[config.mk]
export PLATFORM = asap7
export DESIGN_NAME = mem_sp_arbiter
export DESIGN_NICKNAME = d
export VERILOG_FILES = /design/src/rtl/mem_sp_arbiter.sv
export SDC_FILE = /design/constraint.sdc
export NUM_CORES = 1
export LEC_CHECK = 0
export ABC_AREA = 1
export BUFFER_PORTS_ARGS = -buffer_cell BUFx2_ASAP7_75t_R
export CAP_MARGIN = 10
export CELL_PAD_IN_SITES_DETAIL_PLACEMENT = 1
export CELL_PAD_IN_SITES_GLOBAL_PLACEMENT = 1
export CORE_MARGIN = 1
export CORE_UTILIZATION = 30
export CORNER = BC
export CTS_BUF_LIST = BUFx8_ASAP7_75t_R
export DETAILED_ROUTE_END_ITERATION = 10
export PLACE_DENSITY_LB_ADDON = 0.3
export SYNTH_ARGS = -nofsm -noshare
export SYNTH_HDL_FRONTEND = slang
export SYNTH_SLANG_ARGS = --single-unit
export TNS_END_PERCENT = 5
[constraint.sdc]
# times in ps, capacitances in fF
create_clock -name clk -period 610 [get_ports clk]
set_clock_uncertainty 15 [all_clocks]
set_input_delay 91.5 -clock clk [delete_from_list [all_inputs] [get_ports clk]]
set_output_delay 91.5 -clock clk [all_outputs]
set_load 5 [all_outputs]
[src/rtl/mem_sp_arbiter.sv]
// Round-robin arbiter sharing one single-port SRAM macro between NUM_REQ requesters,
// with an optional post-reset zero-fill pass and a one-cycle tagged read response.
module mem_sp_arbiter #(
  parameter int NUM_REQ   = 2,
  parameter int DATA_BIT  = 32,
  parameter int DEPTH     = 128,
  parameter int ADDR_BIT  = $clog2(DEPTH),
  parameter int INIT_ZERO = 1
) (
  input  logic                         clk,
  input  logic                         rst,
  input  logic [NUM_REQ-1:0]           req_valid,
  input  logic [NUM_REQ-1:0]           req_wen,
  input  logic [NUM_REQ*ADDR_BIT-1:0]  req_addr,
  input  logic [NUM_REQ*DATA_BIT-1:0]  req_wdata,
  output logic [NUM_REQ-1:0]           req_ready,
  output logic [NUM_REQ-1:0]           rsp_valid,
  output logic [DATA_BIT-1:0]          rsp_rdata,
  output logic                         init_done,
  output logic                         mem_csb,
  output logic                         mem_web,
  output logic [ADDR_BIT-1:0]          mem_addr,
  output logic [DATA_BIT-1:0]          mem_din,
  input  logic [DATA_BIT-1:0]          mem_dout
);

  localparam int PTR_BIT = (NUM_REQ > 1) ? $clog2(NUM_REQ) : 1;

  localparam logic [0:0] ST_INIT = 1'b0;
  localparam logic [0:0] ST_RUN  = 1'b1;
  localparam logic [0:0] ST_RESET = (INIT_ZERO != 0) ? ST_INIT : ST_RUN;
  localparam logic       DONE_RESET = (INIT_ZERO != 0) ? 1'b0 : 1'b1;

  localparam logic [ADDR_BIT-1:0] LAST_ADDR  = ADDR_BIT'(DEPTH - 1);
  localparam logic [ADDR_BIT:0]   DEPTH_W    = (ADDR_BIT + 1)'(DEPTH);
  localparam logic [PTR_BIT-1:0]  LAST_PTR   = PTR_BIT'(NUM_REQ - 1);
  localparam logic                POW2_DEPTH = (DEPTH == (1 << ADDR_BIT)) ? 1'b1 : 1'b0;

  function automatic logic [NUM_REQ-1:0] onehot_f(input logic [PTR_BIT-1:0] idx);
    logic [NUM_REQ-1:0] v;
    v      = {NUM_REQ{1'b0}};
    v[idx] = 1'b1;
    return v;
  endfunction

  function automatic logic [PTR_BIT-1:0] next_ptr_f(input logic [PTR_BIT-1:0] idx);
    return (idx == LAST_PTR) ? {PTR_BIT{1'b0}} : idx + PTR_BIT'(1);
  endfunction

  logic [0:0]          state_r;
  logic [ADDR_BIT-1:0] init_cnt_r;
  logic                init_done_r;
  logic [PTR_BIT-1:0]  rr_r;
  logic [NUM_REQ-1:0]  rd_pend_r;
  logic                rd_oor_r;
  logic [NUM_REQ-1:0]  rsp_valid_r;
  logic [DATA_BIT-1:0] rsp_rdata_r;

  logic                found_s;
  logic [PTR_BIT-1:0]  grant_idx_s;
  logic [PTR_BIT-1:0]  cand_idx_s;
  logic                xfer_s;
  logic                g_wen_s;
  logic [ADDR_BIT-1:0] g_addr_s;
  logic [DATA_BIT-1:0] g_wdata_s;
  logic                in_range_s;

  // round-robin search starting at the pointer, wrapping at NUM_REQ
  always_comb begin
    found_s     = 1'b0;
    grant_idx_s = {PTR_BIT{1'b0}};
    cand_idx_s  = {PTR_BIT{1'b0}};
    for (int k = 0; k < NUM_REQ; k++) begin
      cand_idx_s = PTR_BIT'((int'(rr_r) + k) % NUM_REQ);
      if (!found_s && req_valid[cand_idx_s]) begin
        found_s     = 1'b1;
        grant_idx_s = cand_idx_s;
      end else begin
        found_s     = found_s;
      end
    end
  end

  assign xfer_s     = !rst && (state_r == ST_RUN) && found_s;
  assign g_wen_s    = req_wen[grant_idx_s];
  assign g_addr_s   = req_addr[grant_idx_s*ADDR_BIT +: ADDR_BIT];
  assign g_wdata_s  = req_wdata[grant_idx_s*DATA_BIT +: DATA_BIT];
  // out-of-range addresses only exist when DEPTH is not a power of two
  assign in_range_s = POW2_DEPTH || ({1'b0, g_addr_s} < DEPTH_W);
  assign req_ready  = xfer_s ? onehot_f(grant_idx_s) : {NUM_REQ{1'b0}};

  // macro drive: zero-fill sweep, granted access, or idle with chip deselected
  always_comb begin
    mem_csb  = 1'b1;
    mem_web  = 1'b1;
    mem_addr = {ADDR_BIT{1'b0}};
    mem_din  = {DATA_BIT{1'b0}};
    if (rst) begin
      mem_csb = 1'b1;
    end else begin
      case (state_r)
        ST_INIT: begin
          mem_csb  = 1'b0;
          mem_web  = 1'b0;
          mem_addr = init_cnt_r;
        end
        ST_RUN: begin
          if (xfer_s && in_range_s) begin
            mem_csb  = 1'b0;
            mem_web  = !g_wen_s;
            mem_addr = g_addr_s;
            mem_din  = g_wdata_s;
          end else begin
            mem_csb  = 1'b1;
          end
        end
        default: begin
          mem_csb = 1'b1;
        end
      endcase
    end
  end

  // state, zero-fill counter and round-robin pointer
  always_ff @(posedge clk or posedge rst) begin
    if (rst) begin
      state_r     <= ST_RESET;
      init_cnt_r  <= {ADDR_BIT{1'b0}};
      init_done_r <= DONE_RESET;
      rr_r        <= {PTR_BIT{1'b0}};
    end else begin
      case (state_r)
        ST_INIT: begin
          init_cnt_r <= init_cnt_r + ADDR_BIT'(1);
          if (init_cnt_r == LAST_ADDR) begin
            state_r     <= ST_RUN;
            init_done_r <= 1'b1;
          end
        end
        ST_RUN: begin
          if (xfer_s) begin
            rr_r <= next_ptr_f(grant_idx_s);
          end
        end
        default: begin
          state_r <= ST_RUN;
        end
      endcase
    end
  end

  // read response: tag the reader at accept, capture macro output one edge later
  always_ff @(posedge clk or posedge rst) begin
    if (rst) begin
      rd_pend_r   <= {NUM_REQ{1'b0}};
      rd_oor_r    <= 1'b0;
      rsp_valid_r <= {NUM_REQ{1'b0}};
      rsp_rdata_r <= {DATA_BIT{1'b0}};
    end else begin
      rd_pend_r   <= (xfer_s && !g_wen_s) ? onehot_f(grant_idx_s) : {NUM_REQ{1'b0}};
      rd_oor_r    <= !in_range_s;
      rsp_valid_r <= rd_pend_r;
      if (rd_pend_r != {NUM_REQ{1'b0}}) begin
        rsp_rdata_r <= rd_oor_r ? {DATA_BIT{1'b0}} : mem_dout;
      end
    end
  end

  assign rsp_valid = rsp_valid_r;
  assign rsp_rdata = rsp_rdata_r;
  assign init_done = init_done_r;

endmodule

==> Word-level counts from Yosys, hierarchy flattened <==
Index checks and enable logic that the tools add are counted.
Widths: inputs -> output; s select.
{ "word_totals": {"reg_bits": 46, "latch_bits": 0, "mem_bits_rw": 0, "rom_bits": 0, "inputBits": 116, "out_inout_bits": 78, "word_cells": 59, "mem_count": 0} }
{ "classes": {"n_addsub": 3, "mul": 1, "n_div": 0, "order_cmp": 4, "n_eq_ne": 1, "shifts": 2, "n_mux": 29, "bitwise_logic": 1, "reduce_logical": 11} }
{ "op_table": {"columns": ["operator", "count"], "rows": [
  ["$mux 32", 3],
  ["$shiftx 64x7->32", 1],
  ["$mux 1", 18],
  ["$mux 7", 2],
  ["$pmux 7 s2", 1],
  ["$shiftx 14x5->7", 1],
  ["$add 7x1->7 const B", 1],
  ["$eq 7x7->1 const B", 1],
  ["$lt 1x2->1 const B", 3],
  ["$logic_and 1x1->1", 5],
  ["$mul 1x3->4 const B", 1],
  ["$mux 2", 2],
  ["$pmux 1 s2", 2],
  ["$reduce_and 2->1", 2],
  ["$logic_not 1->1", 3],
  ["$add 1x1->1 const B", 2],
  ["$reduce_bool 2->1", 1],
  ["$demux 1 s1", 1],
  ["$ge 1x1->1 const B", 1],
  ["$not 1->1", 1]
]} }

==> Longest topological paths before layout <==
Gate-level depths: netlist (run 1).
{ "depth": {"word_depth": 12, "ltp_mapped": 7} }

==> Worst setup path before layout (run 1) <==
No wires, ideal clock.
{ "synth_timing": {"kind": "input -> output", "startpoint": "input port rst", "endpoint": "output port mem_web", "arrival_time_ps": 254.7, "t_required_ps": 503.5, "path_slack_ps": 248.8, "path_stages": 3, "path_buffers": 1, "path_cell_list": "BUFx12f INVx1 OAI21x1"} }
{ "synth_via": {"elab_chain_len": 6} }
{ "synth_lines": {"columns": ["item", "line", "text"], "rows": [
  ["from (decl)", "11", "input logic rst,"],
  ["$logic_not 1->1 (no line)", null, null],
  ["$logic_and 1x1->1 (2 in series)", "84", "assign xfer_s = !rst && (state_r == ST_RUN) && found_s;"],
  ["$mux 1", "108", "if (xfer_s && in_range_s) begin"],
  ["$pmux 1 s2", "101", "case (state_r)"],
  ["$mux 1 *", "98", "if (rst) begin"],
  ["to (decl)", "21", "output logic mem_web,"]
]} }
Mark *: on every way between the ends. The rest lies on a longest branch, timed or not.

==> Worst setup path in the final report (run 1) <==
{ "layout_timing": {"startpoint": "register rr_r", "endpoint": "output port mem_din[8]"} }
{ "layout_via": {"elab_chain_len": 10} }
{ "layout_lines": {"columns": ["item", "line", "text"], "rows": [
  ["from (decl)", "53", "logic [PTR_BIT-1:0] rr_r;"],
  ["from (signal assigned)", "130", "rr_r <= {PTR_BIT{1'b0}};"],
  ["from (signal assigned)", "142", "rr_r <= next_ptr_f(grant_idx_s);"],
  ["$mux 1 (implied by the code) (2 in series)", "75", "if (!found_s && req_valid[cand_idx_s]) begin"],
  ["$mux 1", "75", null],
  ["$logic_not 1->1", "75", null],
  ["$logic_and 1x1->1", "75", null],
  ["$mux 1", "75", null],
  ["$shiftx 64x7->32 or $logic_and 1x1->1 (tied branches)", "87, 84", null],
  ["$mux 32 *", "108", null],
  ["$mux 32 *", "101", null],
  ["$mux 32 *", "98", null],
  ["to (decl)", "23", "output logic [DATA_BIT-1:0] mem_din,"]
]} }
Mark *: on every way between the ends. The rest lies on a longest branch, timed or not. The select of a mux whose other input is x is not followed.

==> reports/qor.csv, run 1 <==
metric,value,unit
status,"complete, no violations",
area_growth,36.4,%
fin_crit_sh,0.714,
vias_per_cell,6.04,
die_x,14.4,µm
timing.fmax,2290,MHz
hp-class,reg -> reg,
n_fill_cell,1055,
diodes,0,
cts_setup_buffers,0,
drive_above_1_share,0.475,
synth_area_leaders,"DFFASRHQNx1 (38%), AND3x1 (13%), OA21x2 (7.1%)",
rows,45,
slew_headroom,0.415,
firstDrtPassIters,4,
ys_types,26,
die_h,14.4,µm
numCtsBuffers,5,
grt_max_degree,48,
antenna_left,0,
synth_top_cell_by_area,DFFASRHQNx1,
worstSetupPathType,reg -> out,
io_buffers,193,
core_area,150,µm²
path_max_fanout,42,
wl_per_cell,1.93,µm
routabilityCongestion,0.567,
synth_cells,373,
tritoncts,built,
ys_ff_latch,46,
root_buffer,BUFx8,
fin_ws,174,ps
cp_data_arrival_time,329,ps
rsz0062_at_grt,false,
grt.overflow.total,0,
setup_viol,0,
pre_cts_slack,186,ps
clockBufferDepth,2,
hold_ws,23.2,ps
synth_warnings,1,
dieArea,207,µm²
drv_slew,0,
totalWireLength,1310,µm
groute.usage.overall,0.0759,
h-tree-depth,2,
start_util,0.307,
final_hold_viol_count,0,
vdd_drop_max,0.00147,V
tightest_slew,187,ps
startpoint_type,flop,
hold_buffers,0,
cp-end-kind,output port,
seq_area_frac_synth,0.378,
period_needed,436,ps
postSynthAreaPerCell,0.124,µm²
netlist_area,46.1,µm²
setup_tns,0,ps
clock_latency,36,ps
power.density,3460,nW/µm²
remaining_drc_errors,0,
ctsResizeCount,0,
io_pins,194,
clkSinkCount,46,
drv_cap,0,
grt_pass1_vias,4237,
drt_iter0_markers,77,
path_clk_slew,13,ps
netlist.area_leader.share,0.378,
vias,4101,
dpl.hpwl,1020,µm
grt_pass1_wl,2080,µm
p_leak,35.6,nW
fin_nets,705,
worstPathRequired,503,ps
[layout by cell type, fill, tap and decap left out, types with 12 or more instances in the layout]
cell type and n:
BUFx2 193, AND3x1 66, INVx1 63, DFFASRHQNx1 46, TIEHIx1 46, AND2x2 35, AO21x1 34, OA21x2 32
AOI21x1 17, OAI21x1 12
[metal layers]
layer  share of wire  routed length [µm]  global-route usage  vias to the layer above
M3              0.42                 555               0.139                      292
M5             0.056                  74              0.0300                        0
M2              0.36                 478               0.151                     2141
M1                 -                   -                   -                     1585
M4              0.15                 203              0.0559                       83
M6                 0                   0                   0                        0
M7                 0                   0                   0                        -
[layout make-up]
class                   count  area (µm²)  share of cell area
multi-input cells         231        22.8               0.363
flip-flops and latches     46        17.4               0.277
repair buffers            194        14.2               0.225
inverters                  65        2.89              0.0459
well taps                  90        2.62              0.0417
tie cells                  46        2.01              0.0320
clock buffers               5       0.875              0.0139
clock inverters             2       0.117             0.00185
[synthesized netlist by cell type, drive strengths merged]
| library cell | number |
|---|---|
| OR3 | 1 |
| XOR2 | 4 |
| OAI21 | 12 |
| XNOR2 | 1 |
| AOI211 | 7 |
| AOI21 | 17 |
| AND3 | 66 |
| OR2 | 2 |
| OA21 | 32 |
| DFFASRHQN | 46 |
| NOR2 | 10 |
| NAND3 | 2 |
| BUF | 30 |
| NAND2 | 8 |
| AO21 | 34 |
| INV | 65 |
| TIEHI | 1 |
| AND2 | 35 |
[critical path: stages (launching register included)]
cell and delay, ps:
DFFASRHQNx1 72, NAND2x2 76, NAND2x2 55, AND2x2 33, OA21x2 16, BUFx2 19
[per-stage QoR]
step | utilization | std cells | power, mW | instance area (µm²)
floorplan | - | 418 | 0.122 | 48.1
global placement | 0.412 | 672 | 0.144 | 61.9
detailed placement | 0.412 | 672 | 0.144 | 61.9
CTS | 0.419 | 679 | 0.219 | 62.9
global route | 0.419 | 679 | 0.225 | 62.9
finish | 0.419 | 679 | 0.217 | 62.9
[final timing paths]
check / from / to / slack, ps / depth (start not counted)
min in group asynchronous: rst / rr_r / 83 / 3
max in group asynchronous: rst / rsp_rdata[3] / 453 / 3
worst max register to register: rr_r / rd_pend_r[0] / 317 / 5
worst min-delay path: init_done / init_done / 23 / 1
worst min register to register: init_done / init_done / 23 / 1
worst max-delay path: rr_r / mem_din[8] / 174 / 5
[registers in the layout, indices dropped and copies added (netlist names)]
register / count
init_done: 1
rd_pend_r: 2
rr_r: 1
state_r: 1
init_cnt_r: 7
rsp_rdata: 32
rsp_valid: 2
[kinds of logic (layout without fill, tap and decap cells)]
group,Yosys count,in the layout,share of synthesized area
and+or+nand+nor,124,124,0.242
AOI/OAI and AO/OA,102,102,0.235
buffers and inverters,95,266,0.127
DFF,46,46,0.378
xor gates and xnor gates,5,5,0.0174
other,1,46,0.000948
[power breakdown]
part	leakage, nW	switching (mW)	internal, mW
registers	4.84	0.00153	0.0751
logic	29.9	0.0344	0.0315
clock network	0.826	0.0366	0.0383
Power figures use the tool's default switching activity.
==> run 2: changes to the inputs <==
==> constraint.sdc (replaced) <==
# times in ps, capacitances in fF
create_clock -name clk -period 430 [get_ports clk]
set_clock_uncertainty 15 [all_clocks]
set_input_delay 64.5 -clock clk [delete_from_list [all_inputs] [get_ports clk]]
set_output_delay 64.5 -clock clk [all_outputs]
set_load 5 [all_outputs]
==> run 2 against run 1 <==
Net effect:
- first-iteration DRC count up 43%
- flip-flop and latch count unchanged
- hold slack is essentially flat
- global-route usage rose by 0.12 points
- sequential share of layout area shrank 0.19 points
- count of clock-buffer cells in the layout is the same
- sequential power grew 42%
- worst setup slack worse by 80 ps
- critical path depth unchanged
- total power rose by 44%
- largest cell class unchanged
- combinational power is 42% higher
- via count shrank 0.73%
==> reports/qor.csv, run 2 (synthesis gave the netlist of run 1 again) <==
metric,value,unit,change
cpLargestDelayFamily,flip-flops,,
fin_crit_sh,0.781,,
core_area,150,µm²,unchanged
hold_buffers,0,,unchanged
largest_register_ffs,32,,unchanged
r2r-end,rsp_rdata[28],,
grt_pass1_wl,2100,µm,+1.0%
path_max_fanout,41,,-2.4%
hp-class,reg -> reg,,
start_util,0.307,,unchanged
die_x,14.4,µm,unchanged
worstSetupPathType,reg -> out,,
cpPeakStageDelay,71,ps,-5 ps
period_needed,336,ps,
clock_latency,37,ps,about the same
n_fill_cell,1072,,+1.6%
timing.fmax,2980,MHz,
clkSinkCount,46,,unchanged
dr_wl_m3,553,µm,-0.36%
m4_length,205,µm,+0.99%
final_cells,684,,+0.74%
fin_util,0.422,,+0.00291
hold_ws,23.2,ps,-0.00250 ps
power.density,4950,nW/µm²,+43%
reg2reg_from,rd_pend_r[1],,
fin_ws,94.1,ps,-80.0 ps
wl_m2,469,µm,-1.9%
pre_cts_slack,122,ps,-64.5 ps
reg2reg_slack,196,ps,-121 ps
routed.top_layer,M5,,
firstDrtPassIters,4,,unchanged
grt_pass1_vias,4225,,-0.28%
totalWireLength,1310,µm,-0.30%
tightest_slew,172,ps,-14.8 ps
setup_tns,0,ps,unchanged
grt.overflow.total,0,,unchanged
drv_slew,0,,unchanged
min_delay_worst_endpoint,init_done,,
root_buffer,BUFx8,,
drv_cap,0,,unchanged
rsz0062_at_grt,false,,
layout_commonest_cell,BUFx2,,
slew_headroom,0.461,,+0.0462
io_buffers,193,,unchanged
drive_above_1_share,0.478,,+0.00273
p_leak,36.1,nW,+1.5%
seq_area,17.4,µm²,unchanged
placed_cell_area,62.3,µm²,+0.57%
h-tree-depth,2,,unchanged
area_growth,37.3,%,
tritoncts,built,,
path_clk_slew,13,ps,about the same
setup_viol,0,,unchanged
drt_iter0_markers,110,,+43%
routabilityCongestion,0.556,,-2.0%
clockBufferDepth,2,,unchanged
diodes,0,,unchanged
cp-end-kind,output port,,
numCtsBuffers,5,,unchanged
vdd_drop_max,0.00160,V,+8.5%
p_total,314,µW,+44%
status,"complete, no violations",,
rows,45,,unchanged
cts_setup_buffers,0,,unchanged
die_h,14.4,µm,unchanged
stdcell_area,63.4,µm²,+0.70%
wl_per_cell,1.91,µm,-1.0%
dieArea,207,µm²,unchanged
io_pins,194,,unchanged
crit_buf_inv,2,,+1
antenna_left,0,,unchanged
grt_max_degree,47,,-2.1%
layout_common_cells,"BUFx2 (193), AND3x1 (66), INVx1 (64), DFFASRHQNx1 (46), TIEHIx1 (46)",,
crit_chain,NAND2x2 > BUFx3 > AND3x1 > OA21x2 > BUFx2,,
multi_input_area,22.8,µm²,unchanged
cp_data_arrival_time,256,ps,-73 ps
ctsResizeCount,0,,unchanged
dpl.hpwl,1030,µm,+0.30%
holdPathStages,1,,unchanged
vias_per_cell,5.95,,-1.5%
worstPathRequired,351,ps,-153 ps
remaining_drc_errors,0,,unchanged
dp_cells,676,,+0.60%
fin_nets,709,,+0.57%
r2r_cells,4,,-1
cpMaxStageDelayCell,DFFASRHQNx1,,
final_hold_viol_count,0,,unchanged
min_from,init_done,,
groute.usage.overall,0.0771,,+0.00121
startpoint_type,flop,,
vias,4071,,-0.73%
## run 2: changes by cell type in the layout (fill, tap and decap cells not counted), sizes merged
cell,before,now
BUF,199,203
INV,67,68
## run 2: layout make-up
type / instances / area share
tap: 90 / 0.0414
sequential: 46 / 0.275
inverter: 65 / 0.0456
clock inverter: 3 / 0.00322
timing repair buffer: 198 / 0.229
tie: 46 / 0.0318
clock buffer: 5 / 0.0138
multi-input combinational: 231 / 0.360
## run 2: worst max-delay path by stage
| stage | startpoint | to | depth (start not counted) |
|---|---|---|---|
| after floorplan | rst | mem_web | 3 |
| after global placement | rst | mem_addr[4] | 7 |
| after detailed placement | rst | mem_addr[2] | 7 |
| after CTS | state_r | mem_addr[2] | 6 |
| after global routing | state_r | mem_addr[4] | 6 |
| final | rr_r | mem_din[26] | 5 |
## run 2: layer usage
| metal | vias to the layer above | global-route usage |
|---|---|---|
| M1 | 1594 | - |
| M5 | 0 | 0.0314 |
| M4 | 87 | 0.0584 |
| M7 | - | 0 |
| M2 | 2112 | 0.151 |
| M6 | 0 | 0 |
| M3 | 278 | 0.141 |
## run 2: where the power goes
group          leakage [nW]  internal, mW  switching, mW  total, mW
Clock                 0.892        0.0560         0.0555      0.111
Sequential             4.84         0.106        0.00215      0.109
Combinational          30.4        0.0446         0.0488     0.0935
==> run 3: changes to the inputs <==
--- a/config.mk
+++ b/config.mk
@@ -5,7 +5,7 @@
 export SDC_FILE = /design/constraint.sdc
 export NUM_CORES = 1
 export LEC_CHECK = 0
-export ABC_AREA = 1
+export ABC_AREA = 0
 export BUFFER_PORTS_ARGS = -buffer_cell BUFx2_ASAP7_75t_R
 export CAP_MARGIN = 10
 export CELL_PAD_IN_SITES_DETAIL_PLACEMENT = 1
==> constraint.sdc (replaced) <==
# times in ps, capacitances in fF
create_clock -name clk -period 300 [get_ports clk]
set_clock_uncertainty 15 [all_clocks]
set_input_delay 45 -clock clk [delete_from_list [all_inputs] [get_ports clk]]
set_output_delay 45 -clock clk [all_outputs]
set_load 5 [all_outputs]
==> run 3 against run 2 <==
Net effect:
- sequential share of layout area increased by 0.52 points
- design area down 1.8%
- cell count is 3.8% lower
- flip-flop and latch count unchanged
- combinational power grew 36%
- non-clock buffer count grew 2
==> reports/qor.csv, run 3 <==
metric,value,unit,change
fin_crit_sh,0.970,,
cpMaxStageDelayCell,AND2x2,,
status,"complete, no violations",,
area_growth,40.0,%,
netlist.area_leader.share,0.392,,+0.0145
clockBufferDepth,2,,unchanged
layout_commonest_cell,BUFx2,,
ctsResizeCount,0,,unchanged
reg2reg_slack,99,ps,-97 ps
grt.overflow.total,0,,unchanged
rows,44,,-2.2%
worstPathRequired,240,ps,-110 ps
cpLargestDelayFamily,simple AND/OR/NAND/NOR gates,,
cp_common_cell,OA21x2,,
fin_ws,9.07,ps,-85.1 ps
startpoint_type,flop,,
power.density,7040,nW/µm²,+42%
netlist_area,44.4,µm²,-3.7%
synth_cells,348,,-6.7%
layout_common_cells,"BUFx2 (193), OA21x2 (71), INVx1 (48), DFFASRHQNx1 (46), TIEHIx1 (46)",,
synth-adder-area-share,0,,unchanged
crit_chain,AND2x2 > OA21x2 > OA21x2 > BUFx2,,
worstSetupPathType,reg -> out,,
drive_above_1_share,0.530,,+0.0517
synth-simple-area-share,0.174,,-0.0685
min_delay_worst_endpoint,rsp_rdata[17],,
tritoncts,built,,
rsz0062_at_grt,false,,
firstDrtPassIters,3,,-1
hold_buffers,0,,unchanged
h-tree-depth,2,,unchanged
antenna_left,0,,unchanged
io_pins,194,,unchanged
synth_xor_area_frac,0.0253,,+0.00788
die_x,14.2,µm,-1.6%
timing.fmax,3440,MHz,
remaining_drc_errors,0,,unchanged
grt_pass1_wl,2020,µm,-3.9%
postSynthAreaPerCell,0.128,µm²,+3.2%
synth_area_leaders,"DFFASRHQNx1 (39%), OA21x2 (16%), AND3x1 (6.9%)",,
p_leak,34.7,nW,-3.8%
groute.usage.overall,0.0782,,+0.00105
die_h,14.2,µm,-1.6%
cpPeakStageDelay,55,ps,-16 ps
async_reset_ff_frac,1.00,,unchanged
core_area,144,µm²,-4.4%
grt_pass1_vias,4042,,-4.3%
io_buffers,193,,unchanged
holdPathStages,2,,+1
period_needed,291,ps,
wl_per_cell,1.96,µm,+2.6%
reg2reg_from,rd_pend_r[1],,
root_buffer,BUFx8,,
n_fill_cell,1021,,-4.8%
ys_ff_latch,46,,unchanged
r2r_cells,4,,unchanged
dpl.hpwl,1030,µm,+0.30%
slew_headroom,0.640,,+0.179
ys_top_cells_by_count,"OA21x2 (71), INVx1 (48), DFFASRHQNx1 (46), AND3x1 (35), NOR2x1 (33)",,
vdd_drop_max,0.00252,V,+58%
synth_top_cell_by_area,DFFASRHQNx1,,
tightest_slew,115,ps,-57.4 ps
dp_cells,651,,-3.7%
crit_buf_inv,1,,-1
drv_slew,0,,unchanged
grt_max_degree,47,,unchanged
setup_tns,0,ps,unchanged
dieArea,201,µm²,-3.2%
fin_nets,686,,-3.2%
numCtsBuffers,5,,unchanged
synth_warnings,1,,unchanged
seq_area_frac_synth,0.392,,+0.0145
min_from,mem_dout[17],,
synth_comb_area_leader,compound AO/OA/AOI/OAI gates,,
start_util,0.309,,+0.00212
ys_types,27,,+3.8%
yosysMostFrequentCell,OA21x2,,
hold_ws,5.69,ps,-17.5 ps
vias,3991,,-2.0%
final_hold_viol_count,0,,unchanged
synth_ff_type,DFFASRHQNx1,,
totalWireLength,1290,µm,-1.3%
drt_iter0_markers,56,,-49%
routabilityCongestion,0.568,,+2.2%
setup_viol,0,,unchanged
clkSinkCount,46,,unchanged
clock_latency,37,ps,about the same
multi_input_area,22.2,µm²,-2.6%
drv_cap,0,,unchanged
p_total,438,µW,+40%
hp-class,in -> reg,,
vias_per_cell,6.07,,+1.9%
path_clk_slew,13,ps,about the same
seq_area,17.4,µm²,unchanged
cp-end-kind,output port,,
diodes,0,,unchanged
synth-compound-area-share,0.302,,+0.0664
pre_cts_slack,51.1,ps,-70.5 ps
final_cells,658,,-3.8%
cp_data_arrival_time,231,ps,-25 ps
cts_setup_buffers,0,,unchanged
path_max_fanout,40,,-2.4%
largest_register_ffs,32,,unchanged
r2r-end,rsp_rdata[22],,
==> run 3: changes by cell type after synthesis, sizes merged, moves of 16 or more <==
cell	before	now
AND2	35	6
AND3	66	35
AOI21	17	1
INV	65	49
NOR2	10	33
OA21	32	71
==> run 3: stage by stage <==
step | util | instance area (µm²)
after detailed placement | 0.426 | 61.2
after CTS | 0.433 | 62.2
after global placement | 0.426 | 61.2
after global routing | 0.433 | 62.2
final | 0.433 | 62.2
after floorplan | - | 46.4
==> run 3: cells by family (layout without fill, tap and decap cells) <==
group                     count (synthesis)  after routing
xor gates and xnor gates                  7              7
and+or+nand+nor                          86             86
AOI/OAI and AO/OA                       129            129
DFF                                      46             46
buffers and inverters                    79            256
other                                     1             46
==> run 3: metal layers <==
metal  wire [µm]  share of wire  GRT usage  vias to the layer above
M7             0              0          0                        -
M6             0              0          0                        0
M5            70          0.054     0.0263                        0
M4           217           0.17     0.0634                       90
M3           540           0.42      0.138                      285
M2           462           0.36      0.159                     2051
M1             -              -          -                     1565
==> run 3: how the worst max path moves through the flow <==
stage / startpoint / endpoint / slack (ps) / cells past startpoint
detailed placement: req_valid[0] / mem_addr[0] / 51 / 5
CTS: rr_r / mem_addr[0] / 10 / 4
global route: rr_r / mem_din[28] / 2 / 4
floorplan: rst / mem_addr[1] / 13 / 2
finish: rr_r / mem_din[24] / 9 / 4
global placement: req_valid[0] / mem_addr[0] / 52 / 5
==> run 3: worst register-to-register path: stages (launching register included) <==
cell,delay (ps)
DFFASRHQNx1,49
NAND2x2,49
BUFx6f,47
NOR2x1,19
AO21x1,17
==> run 3: where the power goes <==
part           leakage [nW]  switching, mW  internal, mW
clock network         0.826         0.0739        0.0779
logic                  29.0         0.0620        0.0647
registers              4.85        0.00574         0.154
==> run 3: layout make-up <==
class / count / area share
well taps: 88 / 0.0413
flip-flops and latches: 46 / 0.280
inverters: 49 / 0.0347
repair buffers: 200 / 0.238
clock inverters: 2 / 0.00188
tie cells: 46 / 0.0323
clock buffers: 5 / 0.0141
multi-input cells: 222 / 0.357
